$ cat config.mk
export PLATFORM = asap7
export DESIGN_NAME = mc_control_fsm_flat
export DESIGN_NICKNAME = d
export VERILOG_FILES = /design/src/rtl/mc_control_fsm_if.sv /design/src/rtl/mc_control_fsm.sv /design/src/flat_wrapper.sv
export SDC_FILE = /design/constraint.sdc
export NUM_CORES = 1
export LEC_CHECK = 0
export BUFFER_PORTS_ARGS = -buffer_cell BUFx2_ASAP7_75t_R
export CAP_MARGIN = 20
export CORE_UTILIZATION = 53
export CORNER = WC
export CTS_BUF_LIST = BUFx4_ASAP7_75t_R
export CTS_CLUSTER_DIAMETER = 8
export DETAILED_ROUTE_END_ITERATION = 7
export PLACE_DENSITY = 0.93
export SYNTH_ARGS = -nofsm -noshare
export SYNTH_HDL_FRONTEND = slang
export SYNTH_SLANG_ARGS = --single-unit
$ cat constraint.sdc
# times in ps, capacitances in fF
create_clock -name clk -period 590 [get_ports clk]
set_input_delay 118 -clock clk [delete_from_list [all_inputs] [get_ports clk]]
set_output_delay 118 -clock clk [all_outputs]
set_load 5 [all_outputs]
$ cat src/rtl/mc_control_fsm_if.sv
// Control-path bundle between the main control FSM and the RV32I datapath.
interface mc_control_fsm_if #(
   parameter int BUS_WIDTH = 32
);
   logic [BUS_WIDTH-1:0] inst;
   logic                 mem_ready;
   logic                 branch_taken;
   logic                 load_ir;
   logic                 pc_write;
   logic [1:0]           pc_src;
   logic                 mem_read;
   logic                 mem_write;
   logic                 iord;
   logic                 load_ab;
   logic                 alu_src_a;
   logic [1:0]           alu_src_b;
   logic [1:0]           alu_op;
   logic [1:0]           wb_sel;
   logic                 reg_write;
   logic                 illegal_inst;
   logic [2:0]           state;
   logic [BUS_WIDTH-1:0] instret;

   // Control FSM side
   modport slave (
      input  inst, mem_ready, branch_taken,
      output load_ir, pc_write, pc_src, mem_read, mem_write, iord, load_ab,
             alu_src_a, alu_src_b, alu_op, wb_sel, reg_write, illegal_inst,
             state, instret
   );

   // Datapath side
   modport master (
      output inst, mem_ready, branch_taken,
      input  load_ir, pc_write, pc_src, mem_read, mem_write, iord, load_ab,
             alu_src_a, alu_src_b, alu_op, wb_sel, reg_write, illegal_inst,
             state, instret
   );
endinterface

$ cat src/rtl/mc_control_fsm.sv
// Multi-cycle main control FSM for the RV32I core: fetch/decode/exec/mem/wb
// sequencing, strobe generation, illegal-opcode trap and retire counter.
module mc_control_fsm #(
   parameter int BUS_WIDTH = 32
) (
   input  logic              clk,
   input  logic              rst,
   mc_control_fsm_if.slave   bus
);

   typedef enum logic [2:0] {
      FETCH  = 3'd0,
      DECODE = 3'd1,
      EXEC   = 3'd2,
      MEM    = 3'd3,
      WB     = 3'd4,
      TRAP   = 3'd5
   } state_t;

   localparam logic [6:0] OP_R      = 7'b0110011;
   localparam logic [6:0] OP_IALU   = 7'b0010011;
   localparam logic [6:0] OP_LOAD   = 7'b0000011;
   localparam logic [6:0] OP_STORE  = 7'b0100011;
   localparam logic [6:0] OP_BRANCH = 7'b1100011;
   localparam logic [6:0] OP_JAL    = 7'b1101111;
   localparam logic [6:0] OP_JALR   = 7'b1100111;
   localparam logic [6:0] OP_LUI    = 7'b0110111;
   localparam logic [6:0] OP_AUIPC  = 7'b0010111;

   state_t               state_q, state_d;
   logic                 illegal_q;
   logic [BUS_WIDTH-1:0] instret_q;

   logic [6:0] opcode;
   logic       is_load, is_jump, known_op, retire;
   logic       load_ir, pc_write, mem_read, mem_write, iord, load_ab;
   logic       alu_src_a, reg_write;
   logic [1:0] pc_src, alu_src_b, alu_op, wb_sel;

   assign opcode   = bus.inst[6:0];
   assign is_load  = (opcode == OP_LOAD);
   assign is_jump  = (opcode == OP_JAL) || (opcode == OP_JALR);
   assign known_op = (opcode == OP_R)      || (opcode == OP_IALU)  ||
                     (opcode == OP_LOAD)   || (opcode == OP_STORE) ||
                     (opcode == OP_BRANCH) || (opcode == OP_JAL)   ||
                     (opcode == OP_JALR)   || (opcode == OP_LUI)   ||
                     (opcode == OP_AUIPC);

   // Next-state and strobe decode; reset gates every strobe and the retire pulse
   always_comb begin
      state_d   = state_q;
      retire    = 1'b0;
      load_ir   = 1'b0;
      pc_write  = 1'b0;
      pc_src    = 2'd0;
      mem_read  = 1'b0;
      mem_write = 1'b0;
      iord      = 1'b0;
      load_ab   = 1'b0;
      alu_src_a = 1'b0;
      alu_src_b = 2'd0;
      alu_op    = 2'd0;
      wb_sel    = 2'd0;
      reg_write = 1'b0;
      case (state_q)
         FETCH: begin
            mem_read = 1'b1;
            if (bus.mem_ready) begin
               load_ir  = 1'b1;
               pc_write = 1'b1;
               state_d  = DECODE;
            end
         end
         DECODE: begin
            load_ab = 1'b1;
            state_d = known_op ? EXEC : TRAP;
         end
         EXEC: begin
            case (opcode)
               OP_R: begin
                  alu_op  = 2'd1;
                  state_d = WB;
               end
               OP_IALU: begin
                  alu_op    = 2'd1;
                  alu_src_b = 2'd1;
                  state_d   = WB;
               end
               OP_LUI: begin
                  alu_op    = 2'd2;
                  alu_src_b = 2'd1;
                  state_d   = WB;
               end
               OP_AUIPC: begin
                  alu_src_a = 1'b1;
                  alu_src_b = 2'd1;
                  state_d   = WB;
               end
               OP_LOAD, OP_STORE: begin
                  alu_src_b = 2'd1;
                  state_d   = MEM;
               end
               OP_BRANCH: begin
                  pc_write  = bus.branch_taken;
                  pc_src    = 2'd1;
                  alu_src_a = 1'b1;
                  alu_src_b = 2'd1;
                  state_d   = FETCH;
                  retire    = 1'b1;
               end
               OP_JAL, OP_JALR: begin
                  alu_src_a = (opcode == OP_JAL);
                  alu_src_b = 2'd1;
                  pc_write  = 1'b1;
                  pc_src    = 2'd1;
                  state_d   = WB;
               end
               default: state_d = TRAP;
            endcase
         end
         MEM: begin
            iord      = 1'b1;
            mem_read  = is_load;
            mem_write = !is_load;
            if (bus.mem_ready) begin
               if (is_load) begin
                  state_d = WB;
               end else begin
                  state_d = FETCH;
                  retire  = 1'b1;
               end
            end
         end
         WB: begin
            reg_write = (bus.inst[11:7] != 5'd0);
            wb_sel    = is_load ? 2'd1 : (is_jump ? 2'd2 : 2'd0);
            state_d   = FETCH;
            retire    = 1'b1;
         end
         TRAP:    state_d = TRAP;
         default: state_d = FETCH;
      endcase
      if (rst) begin
         retire    = 1'b0;
         load_ir   = 1'b0;
         pc_write  = 1'b0;
         pc_src    = 2'd0;
         mem_read  = 1'b0;
         mem_write = 1'b0;
         iord      = 1'b0;
         load_ab   = 1'b0;
         alu_src_a = 1'b0;
         alu_src_b = 2'd0;
         alu_op    = 2'd0;
         wb_sel    = 2'd0;
         reg_write = 1'b0;
      end
   end

   // State register, sticky trap flag and wrapping retire counter
   always_ff @(posedge clk) begin
      if (rst) begin
         state_q   <= FETCH;
         illegal_q <= 1'b0;
         instret_q <= '0;
      end else begin
         state_q <= state_d;
         if (state_d == TRAP) illegal_q <= 1'b1;
         if (retire)          instret_q <= instret_q + 1'b1;
      end
   end

   assign bus.load_ir      = load_ir;
   assign bus.pc_write     = pc_write;
   assign bus.pc_src       = pc_src;
   assign bus.mem_read     = mem_read;
   assign bus.mem_write    = mem_write;
   assign bus.iord         = iord;
   assign bus.load_ab      = load_ab;
   assign bus.alu_src_a    = alu_src_a;
   assign bus.alu_src_b    = alu_src_b;
   assign bus.alu_op       = alu_op;
   assign bus.wb_sel       = wb_sel;
   assign bus.reg_write    = reg_write;
   assign bus.illegal_inst = illegal_q;
   assign bus.state        = state_q;
   assign bus.instret      = instret_q;

endmodule

$ cat src/flat_wrapper.sv
// flat-port wrapper written by rule: the top's interface ports become plain ports
module mc_control_fsm_flat 
#(
   parameter int BUS_WIDTH = 32
)
  (clk, rst, bus_inst, bus_mem_ready, bus_branch_taken, bus_load_ir, bus_pc_write, bus_pc_src, bus_mem_read, bus_mem_write, bus_iord, bus_load_ab, bus_alu_src_a, bus_alu_src_b, bus_alu_op, bus_wb_sel, bus_reg_write, bus_illegal_inst, bus_state, bus_instret);
  mc_control_fsm_if #(.BUS_WIDTH(BUS_WIDTH)) bus_i ();
  input  logic clk;
  input  logic rst;
  input wire logic [$bits(bus_i.inst)-1:0] bus_inst;
  input wire logic [$bits(bus_i.mem_ready)-1:0] bus_mem_ready;
  input wire logic [$bits(bus_i.branch_taken)-1:0] bus_branch_taken;
  output wire logic [$bits(bus_i.load_ir)-1:0] bus_load_ir;
  output wire logic [$bits(bus_i.pc_write)-1:0] bus_pc_write;
  output wire logic [$bits(bus_i.pc_src)-1:0] bus_pc_src;
  output wire logic [$bits(bus_i.mem_read)-1:0] bus_mem_read;
  output wire logic [$bits(bus_i.mem_write)-1:0] bus_mem_write;
  output wire logic [$bits(bus_i.iord)-1:0] bus_iord;
  output wire logic [$bits(bus_i.load_ab)-1:0] bus_load_ab;
  output wire logic [$bits(bus_i.alu_src_a)-1:0] bus_alu_src_a;
  output wire logic [$bits(bus_i.alu_src_b)-1:0] bus_alu_src_b;
  output wire logic [$bits(bus_i.alu_op)-1:0] bus_alu_op;
  output wire logic [$bits(bus_i.wb_sel)-1:0] bus_wb_sel;
  output wire logic [$bits(bus_i.reg_write)-1:0] bus_reg_write;
  output wire logic [$bits(bus_i.illegal_inst)-1:0] bus_illegal_inst;
  output wire logic [$bits(bus_i.state)-1:0] bus_state;
  output wire logic [$bits(bus_i.instret)-1:0] bus_instret;
  assign bus_i.inst = bus_inst;
  assign bus_i.mem_ready = bus_mem_ready;
  assign bus_i.branch_taken = bus_branch_taken;
  assign bus_load_ir = bus_i.load_ir;
  assign bus_pc_write = bus_i.pc_write;
  assign bus_pc_src = bus_i.pc_src;
  assign bus_mem_read = bus_i.mem_read;
  assign bus_mem_write = bus_i.mem_write;
  assign bus_iord = bus_i.iord;
  assign bus_load_ab = bus_i.load_ab;
  assign bus_alu_src_a = bus_i.alu_src_a;
  assign bus_alu_src_b = bus_i.alu_src_b;
  assign bus_alu_op = bus_i.alu_op;
  assign bus_wb_sel = bus_i.wb_sel;
  assign bus_reg_write = bus_i.reg_write;
  assign bus_illegal_inst = bus_i.illegal_inst;
  assign bus_state = bus_i.state;
  assign bus_instret = bus_i.instret;
  mc_control_fsm #(.BUS_WIDTH(BUS_WIDTH)) u_core (.clk(clk), .rst(rst), .bus(bus_i));
endmodule
==> summary.md, run 1 <==
| Metric | Value |
|---|---|
| Die width | `roughly 9.8 um` |
| Main synth FF type | `DFFHQNx1` |
| Area growth syn-to-layout | `19.6%` |
| Crit path time final | `575 ps` |
| Post-synth ARST share | `0` |
| Top cell type's share of synthesized area | `0.323` |
| CTS Buf Count | `5` |
| Clock sink count | `36` |
| Initial Utilization | `0.552` |
| Crit path DAT | `457 ps` |
| RSZ-0062 raised after global routing | `no` |
| Worst path required time | `472 ps` |
| Sequential share of power | `0.553` |
| Fin crit share | `0.975` |
| All-layer global routing usage | `0.0803` |
| Commonest cells in the netlist | `INVx1 (48), DFFHQNx1 (36), AND3x1 (18), OR3x1 (17)` |
| Full die area | `between 90 and 100 um2` |
| Total grt overflow | `0` |
| Dominant cell type by area after synthesis | `DFFHQNx1` |
| Post-synthesis cell type count | `27` |
| Final Hold Viols | `0` |
| Drt wl/cell | `around 1.6 um` |
| Die H | `roughly 9.8 um` |
| Port bufs | `65` |
| Switching power | `27.6 uW` |
| Clock buffer depth | `2` |
| Post CTS Setup Buffer Count | `0` |
| Internal | `77.8 uW` |
| Cts hold-fix bufs | `0` |
| Count leader, synth | `INVx1` |
| Max FO, Critical Path | `8` |
| Core ar. | `just under 60 um2` |
| Max Cap Viol | `0` |
| CP Class | `register to output port` |
| DP Wirelength | `502 um` |
| Pleak | `0.536 uW` |
| Vias in the first global route | `approximately 2500` |
| Drt first pass iters | `4` |
| Worst Setup End Kind | `output port` |
| Std cell rows | `28` |
| Status | `finished, final reports clean` |
| Mapped cell area | `32.5 um2` |
| Number of synthesized register bits | `36` |
| Initial drt markers | `31` |
| Mapped Avg Cell Area | `0.115 um2` |
| Fin cells | `400` |
| Clock Skews | `5.80 ps` |
| Vias | `2649` |
| Yosys Warn Count | `1` |
| Pwr per Cell Area | `2730 nW/um2` |
| Clock-pin transition on the worst setup and hold timing paths | `between 30 and 40 ps` |
| Gp weighted congestion | `0.543` |
| Mapped Cells | `281` |
| Drt total wl | `approximately 640 um` |
| CTS tree | `built` |
| Vias/cell | `roughly 6.6` |
| Antenna Cells | `0` |
| Final setup fails | `0` |
| Post-route setup TNS | `0 ps` |
| Fmax | `1740 MHz` |
| Root Buffer | `BUFx4` |
| Worst-margin pin slew | `146 ps` |
| Relative slew slack | `0.545` |
| Fraction of layout cells with a size suffix above 1 | `0.387` |
| Leading post-synthesis cells by cell area | `DFFHQNx1 (32%), INVx1 (6.5%), OA21x2 (5.0%)` |
| Critical Path Start Type | `register` |
| Final nets | `379` |
| Switching Share | `0.261` |
| IO Pins | `a little under 90` |
| Max VDD drop | `0.850 mV` |
| H-Tree Depth | `2` |
| Largest net degree at the start of global routing | `21` |
| Pins Over Slew Limit | `0` |
| Post-route ant nets | `0` |
| Type of the worst min-delay path | `register to register` |
| First-pass GRT wire length | `1040 um` |
| Clock Latency Late Sink | `80 ps` |
| PnR worst setup slack | `15.0 ps` |
| Placed Cells | `392` |
| # DRC | `0` |
| Placement Setup Slack | `42.4 ps` |
| Clock Power Share | `0.319` |
| Sequential share of the synthesized area | `0.323` |
| Comb power frac | `0.128` |
final timing paths:
kind | start | end | slack [ps] | cells past startpoint
min | u_core.bus.illegal_inst$_SDFFE_PP0P_ | u_core.bus.illegal_inst$_SDFFE_PP0P_ | 80 | 1
min reg2reg | u_core.bus.illegal_inst$_SDFFE_PP0P_ | u_core.bus.illegal_inst$_SDFFE_PP0P_ | 80 | 1
max reg2reg | u_core.bus.instret[11]$_SDFFE_PP0P_ | u_core.bus.instret[26]$_SDFFE_PP0P_ | 61 | 6
max | u_core.bus.state[1]$_SDFF_PP0_ | bus_pc_write | 15 | 6
cell usage in the layout (no fill, tap or decap), drive strengths merged, types with 6 or more instances in the layout:
| cell | Yosys | layout |
|---|---|---|
| OR5 | 7 | 7 |
| NOR2 | 13 | 13 |
| BUF | 18 | 78 |
| OA21 | 16 | 16 |
| OAI21 | 10 | 10 |
| XNOR2 | 6 | 6 |
| AND3 | 18 | 18 |
| INV | 48 | 50 |
| OA211 | 7 | 7 |
| OR3 | 17 | 17 |
| AND4 | 10 | 10 |
| AO21 | 15 | 15 |
| DFFHQN | 36 | 36 |
| OR4 | 13 | 13 |
| AOI21 | 6 | 6 |
| AND2 | 12 | 12 |
| OR2 | 8 | 8 |
flip-flops by register name (all words and copies together) (netlist names):
| register | count |
|---|---|
| u_core.bus.state | 3 |
| u_core.bus.illegal_inst | 1 |
| u_core.bus.instret | 32 |
cell families after synthesis:
group | Yosys count | synth area share
AND/OR/NAND/NOR | 109 | 0.317
buffers and inverters | 66 | 0.106
AO/OA/AOI/OAI | 63 | 0.222
flip-flops | 36 | 0.323
XOR/XNOR | 6 | 0.0296
other | 1 | 0.00135
cell type report:
cell class | count | area, um2
Fill cell | 341 | 20.0
Multi-Input combinational cell | 178 | 18.5
Sequential cell | 36 | 10.5
Timing Repair Buffer | 72 | 5.26
Inverter | 48 | 2.11
Tap cell | 56 | 1.63
Clock buffer | 6 | 0.612
Clock inverter | 2 | 0.131
Tie cell | 2 | 0.0875
worst max-delay path, cell delays in order, from the launching register on:
cell	delay, ps
DFFHQNx1	119
INVx2	48
AND4x1	57
BUFx2	44
OA21x2	40
AO21x1	28
BUFx2	41
power groups by stage:
| stage | sequential (uW) | combinational, uW | clock, uW |
|---|---|---|---|
| floorplan | 60.2 | 10.7 | 0 |
| global placement | 60.9 | 13.4 | 0 |
| detailed placement | 60.9 | 13.5 | 0 |
| CTS | 58.6 | 13.6 | 34.4 |
| global route | 58.7 | 14.1 | 36.0 |
| finish | 58.6 | 13.5 | 33.8 |
metrics by stage:
stage / hold slack, ps / utilization / instance area (um2) / power (uW)
2_1_floorplan: 74.6 / - / 32.5 / 70.9
3_3_place_gp: 77.5 / 0.647 / 38.1 / 74.3
3_5_place_dp: 79.4 / 0.647 / 38.1 / 74.4
4_1_cts: 79.6 / 0.660 / 38.8 / 107
5_1_grt: 85.0 / 0.660 / 38.8 / 109
6_report: 80.0 / 0.660 / 38.8 / 106
repair_timing:
item	in CTS	in global routing
endpoints found under the hold margin	0	0
resized for setup	1	0
setup endpoints to repair	1	0
routing by layer:
layer  global-route usage  wire length (um)  vias up
M1                      -                 -     1096
M2                  0.165               234     1377
M3                  0.160               309      147
M4                 0.0408                70       29
M5                 0.0273                24        0
M6                      0                 0        0
M7                      0                 0        -
Note: power is estimated with default switching activity, not from simulation.
==> inputs of run 2 (changes only) <==
ABC_AREA = 1   (was default)
CORE_UTILIZATION = 55   (was 53)
==> run 2 against run 1 <==
Compared with the run above: clock power shrank 2%; register-to-register slack gained 54 ps; setup slack gained 25 ps; non-clock buffer count shrank 2; utilization grew 0.86 points; sequential cell count is the same; via count grew 13%; clock skew shrank 0.74 ps; clock-buffer cell count shrank 1; power grew 12%; sequential share of layout area shrank 3.6 points; routed wire length grew 13%; critical endpoint unchanged; largest power group unchanged; highest routed layer unchanged.
==> summary.md, run 2 <==
| Metric | Value |
|---|---|
| Status | `finished, final reports clean (unchanged)` |
| Total grt overflow | `0 (unchanged)` |
| Clock sink count | `36 (unchanged)` |
| Worst R2R Path Depth | `10 (was 6)` |
| RSZ-0062 raised after global routing | `no (unchanged)` |
| Fmax | `1820 MHz (was 1740 MHz)` |
| Mapped Cells | `343 (was 281)` |
| Largest family of logic cells by synthesized area | `simple AND/OR/NAND/NOR gates (unchanged)` |
| Sequential share of the synthesized area | `0.275 (was 0.323)` |
| Clock-pin transition on the worst setup and hold timing paths | `35 ps (was 31 ps)` |
| Vias | `3000 (was 2649)` |
| Hold Path Sink | `u_core.bus.instret[8]$_SDFFE_PP0P_ (was u_core.bus.illegal_inst$_SDFFE_PP0P_)` |
| Crit path time final | `551 ps (was 575 ps)` |
| Pwr per Cell Area | `2650 nW/um2 (was 2730 nW/um2)` |
| Leading post-synthesis cells by cell area | `DFFHQNx1 (27%), NOR2x1 (11%), AOI21x1 (7.9%) (was DFFHQNx1 (32%), INVx1 (6.5%), OA21x2 (5.0%))` |
| IO Pins | `88 (unchanged)` |
| Adder-Cell Fraction of Synth Area | `0 (unchanged)` |
| CP Class | `register to output port (unchanged)` |
| Fin cells | `470 (was 400)` |
| Yosys Warn Count | `1 (unchanged)` |
| R2r endpoint | `u_core.bus.instret[27]$_SDFFE_PP0P_ (was u_core.bus.instret[26]$_SDFFE_PP0P_)` |
| Fraction of layout cells with a size suffix above 1 | `0.307 (was 0.387)` |
| Cts hold-fix bufs | `0 (unchanged)` |
| All-layer global routing usage | `0.0831 (was 0.0803)` |
| Core ar. | `66.9 um2 (was 58.8 um2)` |
| Critical Path Start Type | `register (unchanged)` |
| DP Wirelength | `597 um (was 502 um)` |
| Final Hold Viols | `0 (unchanged)` |
| Top cell type's share of synthesized area | `0.275 (was 0.323)` |
| Worst Setup End Kind | `output port (unchanged)` |
| Fraction of the mapped netlist area in simple logic gates | `0.408 (was 0.317)` |
| Most frequent cells in the layout | `BUFx2 (69), INVx1 (58), NOR2x1 (46), DFFHQNx1 (36), AND3x1 (33) (was BUFx2 (71), INVx1 (47), DFFHQNx1 (36), AND3x1 (18), OR3x1 (17))` |
| Dominant cell type by area after synthesis | `DFFHQNx1 (unchanged)` |
| CTS resizes | `0 (was 1)` |
| Root Buffer | `BUFx4 (unchanged)` |
| Count leader, synth | `INVx1 (unchanged)` |
| Clock Skews | `5.06 ps (was 5.80 ps)` |
| Reg2reg start | `u_core.bus.state[1]$_SDFF_PP0_ (was u_core.bus.instret[11]$_SDFFE_PP0P_)` |
| Main synth FF type | `DFFHQNx1 (unchanged)` |
| Fin crit share | `0.933 (was 0.975)` |
| Crit path DAT | `433 ps (was 457 ps)` |
| Final setup fails | `0 (unchanged)` |
| Drt wl/cell | `1.53 um (was 1.60 um)` |
| Power, Total | `118 uW (was 106 uW)` |
| Pleak | `0.587 uW (was 0.536 uW)` |
| Initial drt markers | `55 (was 31)` |
| First-pass GRT wire length | `1200 um (was 1040 um)` |
| Mapped cell area | `38.2 um2 (was 32.5 um2)` |
| Compound-Gate Fraction of Synth Area | `0.209 (was 0.222)` |
| Die width | `10.3 um (was 9.83 um)` |
| Full die area | `107 um2 (was 96.5 um2)` |
| Post-synth ARST share | `0 (unchanged)` |
| Std cell rows | `30 (was 28)` |
| Hold Path Cell Cnt | `1 (unchanged)` |
| Relative slew slack | `0.672 (was 0.545)` |
| Gp weighted congestion | `0.538 (was 0.543)` |
| Post-synthesis xor/xnor area fraction | `0 (was 0.0296)` |
| CTS tree | `built (unchanged)` |
| R2r setup slk | `116 ps (was 61 ps)` |
| Fill count | `367 (was 341)` |
| Mapped Avg Cell Area | `0.111 um2 (was 0.115 um2)` |
| Antenna Cells | `0 (unchanged)` |
| Vias in the first global route | `2930 (was 2476)` |
| Initial Utilization | `0.571 (was 0.552)` |
| Hold path start | `u_core.bus.instret[8]$_SDFFE_PP0P_ (was u_core.bus.illegal_inst$_SDFFE_PP0P_)` |
| Worst-margin pin slew | `105 ps (was 146 ps)` |
| Pins Over Slew Limit | `0 (unchanged)` |
| Drt first pass iters | `3 (was 4)` |
| Type of the worst min-delay path | `register to register (unchanged)` |
| H-Tree Depth | `2 (unchanged)` |
| Commonest cells in the netlist | `INVx1 (58), NOR2x1 (46), DFFHQNx1 (36), AND3x1 (33), NAND2x1 (31) (was INVx1 (48), DFFHQNx1 (36), AND3x1 (18), OR3x1 (17))` |
| Largest net degree at the start of global routing | `19 (was 21)` |
| # DRC | `0 (unchanged)` |
| Post CTS Setup Buffer Count | `0 (unchanged)` |
| Die H | `10.3 um (was 9.83 um)` |
| Post-synthesis cell type count | `32 (was 27)` |
| Commonest non-fill, non-tap cell in the layout | `BUFx2 (unchanged)` |
| Final nets | `445 (was 379)` |
| Max VDD drop | `1.16 mV (was 0.850 mV)` |
| Max FO, Critical Path | `5 (was 8)` |
| Sequential cell area | `10.5 um2 (unchanged)` |
| Port bufs | `65 (unchanged)` |
| Max Cap Viol | `0 (unchanged)` |
| Worst path required time | `472 ps (about the same)` |
| Drt total wl | `719 um (was 638 um)` |
| Placed Cells | `462 (was 392)` |
| Vias/cell | `6.38 (was 6.62)` |
| Clock Latency Late Sink | `81 ps (was 80 ps)` |
| Number of synthesized register bits | `36 (unchanged)` |
| Clock buffer depth | `2 (unchanged)` |
| Post-route setup TNS | `0 ps (unchanged)` |
| Post-route ant nets | `0 (unchanged)` |
| Max FFs per register | `32 (unchanged)` |
| Area of the multi-input gates | `23.6 um2 (was 18.5 um2)` |
| Area growth syn-to-layout | `17.1% (was 19.6%)` |
| CTS Buf Count | `5 (unchanged)` |
[run 2: cells by family (layout without fill, tap and decap cells)]
logic type / after synthesis / count (layout)
buffers and inverters: 76 / 142
AO/OA/AOI/OAI: 72 / 72
AND/OR/NAND/NOR: 158 / 158
flip-flops: 36 / 36
other: 1 / 2
[run 2: where the power goes]
part / internal [uW] / switching [uW] / leakage [uW] / total (uW)
sequential: 58.8 / 1.51 / 0.0909 / 60.4
combinational: 8.59 / 15.9 / 0.485 / 25.0
clock: 13.2 / 19.8 / 0.0107 / 33.0
[run 2: metal layers]
layer  up-vias  track usage  wire (um)
M7           -            0          0
M6           0            0          0
M5           0       0.0312         35
M4          48       0.0296         64
M3         181        0.171        359
M2        1548        0.171        259
M1        1223            -          -
[run 2: worst max-delay path by stage]
stage,start,endpoint,slack [ps],cells after the start
2_1_floorplan,bus_inst[1],u_core.bus.instret[15]$_SDFFE_PP0P_,119,9
3_3_place_gp,bus_inst[1],u_core.bus.instret[27]$_SDFFE_PP0P_,67,11
3_5_place_dp,bus_inst[1],u_core.bus.instret[27]$_SDFFE_PP0P_,65,11
4_1_cts,u_core.bus.state[1]$_SDFF_PP0_,bus_pc_write,40,6
5_1_grt,u_core.bus.state[1]$_SDFF_PP0_,bus_pc_write,29,6
6_report,u_core.bus.state[1]$_SDFF_PP0_,bus_pc_write,39,6
[run 2: per-stage QoR]
stage | setup slack (ps) | area (um2) | utilization | hold WS (ps)
6_report | 39.5 | 44.8 | 0.669 | 78.4
5_1_grt | 28.6 | 44.8 | 0.669 | 81.7
4_1_cts | 40.3 | 44.8 | 0.669 | 78.4
3_5_place_dp | 64.7 | 44.1 | 0.658 | 78.2
3_3_place_gp | 67.3 | 44.1 | 0.658 | 77.1
2_1_floorplan | 119 | 38.3 | - | 75.7
[run 2: cell type report]
type,count,share of cell area
multi-input cells,230,0.527
flip-flops and latches,36,0.235
repair buffers,70,0.116
inverters,64,0.0661
well taps,60,0.0391
clock buffers,5,0.0114
clock inverters,3,0.00423
tie cells,2,0.00195
[run 2: worst max-delay path, stage by stage, from the launching register on]
cell      delay [ps]
DFFHQNx1         112
INVx4             27
AND3x2            59
AND2x2            47
OA21x2            37
AO21x1            27
BUFx2             41
==> inputs of run 3 (changes only) <==
BUFFER_PORTS_ARGS = -buffer_cell BUFx3_ASAP7_75t_R   (was -buffer_cell BUFx2_ASAP7_75t_R)
RECOVER_POWER = 50   (was default)
==> run 3 against run 2 <==
Compared with the run above: sequential cell count stayed put; maximum frequency grew 0.98%; clock power shrank 2%; first-iteration DRC count decreased by 31%; critical path type unchanged.
==> summary.md, run 3 (synthesis results as in run 2) <==
| Metric | Value |
|---|---|
| Status | `finished, final reports clean (unchanged)` |
| CTS tree | `built (unchanged)` |
| Pins Over Slew Limit | `0 (unchanged)` |
| Vias | `2958 (was 3000)` |
| Std cell rows | `30 (unchanged)` |
| Area growth syn-to-layout | `17.5% (was 17.1%)` |
| Max FFs per register | `32 (unchanged)` |
| Clock Latency Late Sink | `82 ps (was 81 ps)` |
| M4 WL | `70 um (was 64 um)` |
| PnR worst setup slack | `44.9 ps (was 39.5 ps)` |
| Cts hold-fix bufs | `0 (unchanged)` |
| Routed length on M3 | `369 um (was 359 um)` |
| DR top layer | `M5 (unchanged)` |
| Die width | `10.3 um (unchanged)` |
| Post-route setup TNS | `0 ps (unchanged)` |
| Die H | `10.3 um (unchanged)` |
| H-Tree Depth | `2 (unchanged)` |
| Placement Setup Slack | `68.5 ps (was 64.7 ps)` |
| Final Hold Viols | `0 (unchanged)` |
| Fin crit share | `0.924 (was 0.933)` |
| Comb power frac | `0.216 (was 0.211)` |
| Critical Path Start Type | `register (unchanged)` |
| Vias in the first global route | `2866 (was 2930)` |
| Full die area | `107 um2 (unchanged)` |
| Port bufs | `65 (unchanged)` |
| Worst Setup End Kind | `output port (unchanged)` |
| IO Pins | `88 (unchanged)` |
| Initial Utilization | `0.571 (unchanged)` |
| Antenna Cells | `0 (unchanged)` |
| Vias/cell | `6.31 (was 6.38)` |
| Sequential share of power | `0.510 (about the same)` |
| Commonest non-fill, non-tap cell in the layout | `INVx1 (was BUFx2)` |
| # DRC | `0 (unchanged)` |
| Drt total wl | `733 um (was 719 um)` |
| CP delay by family, top | `flip-flops (unchanged)` |
| Switching Share | `0.308 (was 0.314)` |
| RSZ-0062 raised after global routing | `no (unchanged)` |
| Final setup fails | `0 (unchanged)` |
| Initial drt markers | `38 (was 55)` |
| Post-route ant nets | `0 (unchanged)` |
| Clock-pin transition on the worst setup and hold timing paths | `33 ps (was 35 ps)` |
| Slowest stage cell, crit path | `DFFHQNx1 (unchanged)` |
| Fmax | `1830 MHz (was 1820 MHz)` |
| Relative slew slack | `0.506 (was 0.672)` |
| Root Buffer | `BUFx4 (unchanged)` |
| Final nets | `444 (was 445)` |
| Internal | `81.0 uW (was 80.6 uW)` |
| Max Cap Viol | `0 (unchanged)` |
| Pleak | `0.601 uW (was 0.587 uW)` |
| Critical Path Max Stage Delay | `113 ps (was 112 ps)` |
| CTS Buf Count | `5 (unchanged)` |
| Clock Skews | `6.42 ps (was 5.06 ps)` |
| Max FO, Critical Path | `5 (unchanged)` |
| Wl on M2 | `259 um (unchanged)` |
| Most frequent cells in the layout | `INVx1 (60), NOR2x1 (46), BUFx2 (39), DFFHQNx1 (36), AND3x1 (33) (was BUFx2 (69), INVx1 (58), NOR2x1 (46), DFFHQNx1 (36), AND3x1 (33))` |
| Max VDD drop | `0.912 mV (was 1.16 mV)` |
| Crit path time final | `545 ps (was 551 ps)` |
| Drt wl/cell | `1.56 um (was 1.53 um)` |
| Fill count | `389 (was 367)` |
| First-pass GRT wire length | `1230 um (was 1200 um)` |
| Switching power | `36.3 uW (was 37.2 uW)` |
| Clock buffer depth | `2 (unchanged)` |
| Gp weighted congestion | `0.534 (was 0.538)` |
| DP Wirelength | `611 um (was 597 um)` |
| Crit-path cells | `INVx4, AND3x2, AND2x2, OA21x2, AO21x1, BUFx3 (was INVx4, AND3x2, AND2x2, OA21x2, AO21x1, BUFx2)` |
| Clock sink count | `36 (unchanged)` |
| All-layer global routing usage | `0.0869 (was 0.0831)` |
| Total grt overflow | `0 (unchanged)` |
| Fraction of layout cells with a size suffix above 1 | `0.298 (was 0.307)` |
| Post CTS Setup Buffer Count | `0 (unchanged)` |
| Drt first pass iters | `4 (was 3)` |
| Crit path DAT | `427 ps (was 433 ps)` |
| Clock Power Share | `0.274 (was 0.279)` |
| Pwr per Cell Area | `2620 nW/um2 (was 2650 nW/um2)` |
| Worst-margin pin slew | `158 ps (was 105 ps)` |
| CP Class | `register to output port (unchanged)` |
| CTS resizes | `0 (unchanged)` |
| Worst path required time | `472 ps (about the same)` |
| Core ar. | `66.9 um2 (unchanged)` |
| Type of the worst min-delay path | `input pin to register (was register to register)` |
| Largest net degree at the start of global routing | `19 (unchanged)` |
| Worst Path Buf+Inv | `2 (unchanged)` |
## run 3: cell count changes in the layout (fill, tap and decap cells not counted), sizes merged
cell / delta
BUF: -1
## run 3: worst paths after layout
kind	from	endpoint	slack [ps]	cells after the start
worst max-delay path	u_core.bus.state[1]$_SDFF_PP0_	bus_pc_write	45	6
worst min-delay path	rst	u_core.bus.instret[9]$_SDFFE_PP0P_	66	2
worst max register to register	u_core.bus.state[0]$_SDFF_PP0_	u_core.bus.instret[27]$_SDFFE_PP0P_	46	10
worst min register to register	u_core.bus.instret[8]$_SDFFE_PP0P_	u_core.bus.instret[8]$_SDFFE_PP0P_	79	1
## run 3: per-layer routing
metal | global-route usage | vias to the layer above
M4 | 0.0322 | 47
M2 | 0.174 | 1534
M6 | 0 | 0
M5 | 0.0362 | 0
M7 | 0 | -
M3 | 0.180 | 157
M1 | - | 1220
## run 3: stage by stage
| step | instance area (um2) | hold slack [ps] | cells | utilization | total power (uW) |
|---|---|---|---|---|---|
| finish | 44.9 | 65.7 | 469 | 0.671 | 118 |
| global route | 44.9 | 65.1 | 469 | 0.671 | 121 |
| CTS | 45.6 | 63.7 | 469 | 0.682 | 119 |
| detailed placement | 44.9 | 78.9 | 461 | 0.671 | 89.0 |
| global placement | 44.9 | 77.6 | 461 | 0.671 | 88.8 |
| floorplan | 38.3 | 75.7 | 344 | - | 83.0 |
## run 3: area by class of cell
class	instances	area, um2	area share
multi-input combinational	230	23.5	0.524
sequential	36	10.5	0.234
timing repair buffer	69	5.47	0.122
inverter	64	2.90	0.0646
tap	60	1.75	0.0389
clock buffer	5	0.510	0.0114
clock inverter	3	0.175	0.00389
tie	2	0.0875	0.00195
## run 3: power groups by stage
stage          combinational [uW]  sequential [uW]  clock [uW]
2_1_floorplan                20.5             62.5           0
3_3_place_gp                 26.1             62.7           0
3_5_place_dp                 26.3             62.7           0
4_1_cts                      26.4             60.4        32.5
5_1_grt                      26.6             60.2        34.3
6_report                     25.4             60.1        32.3
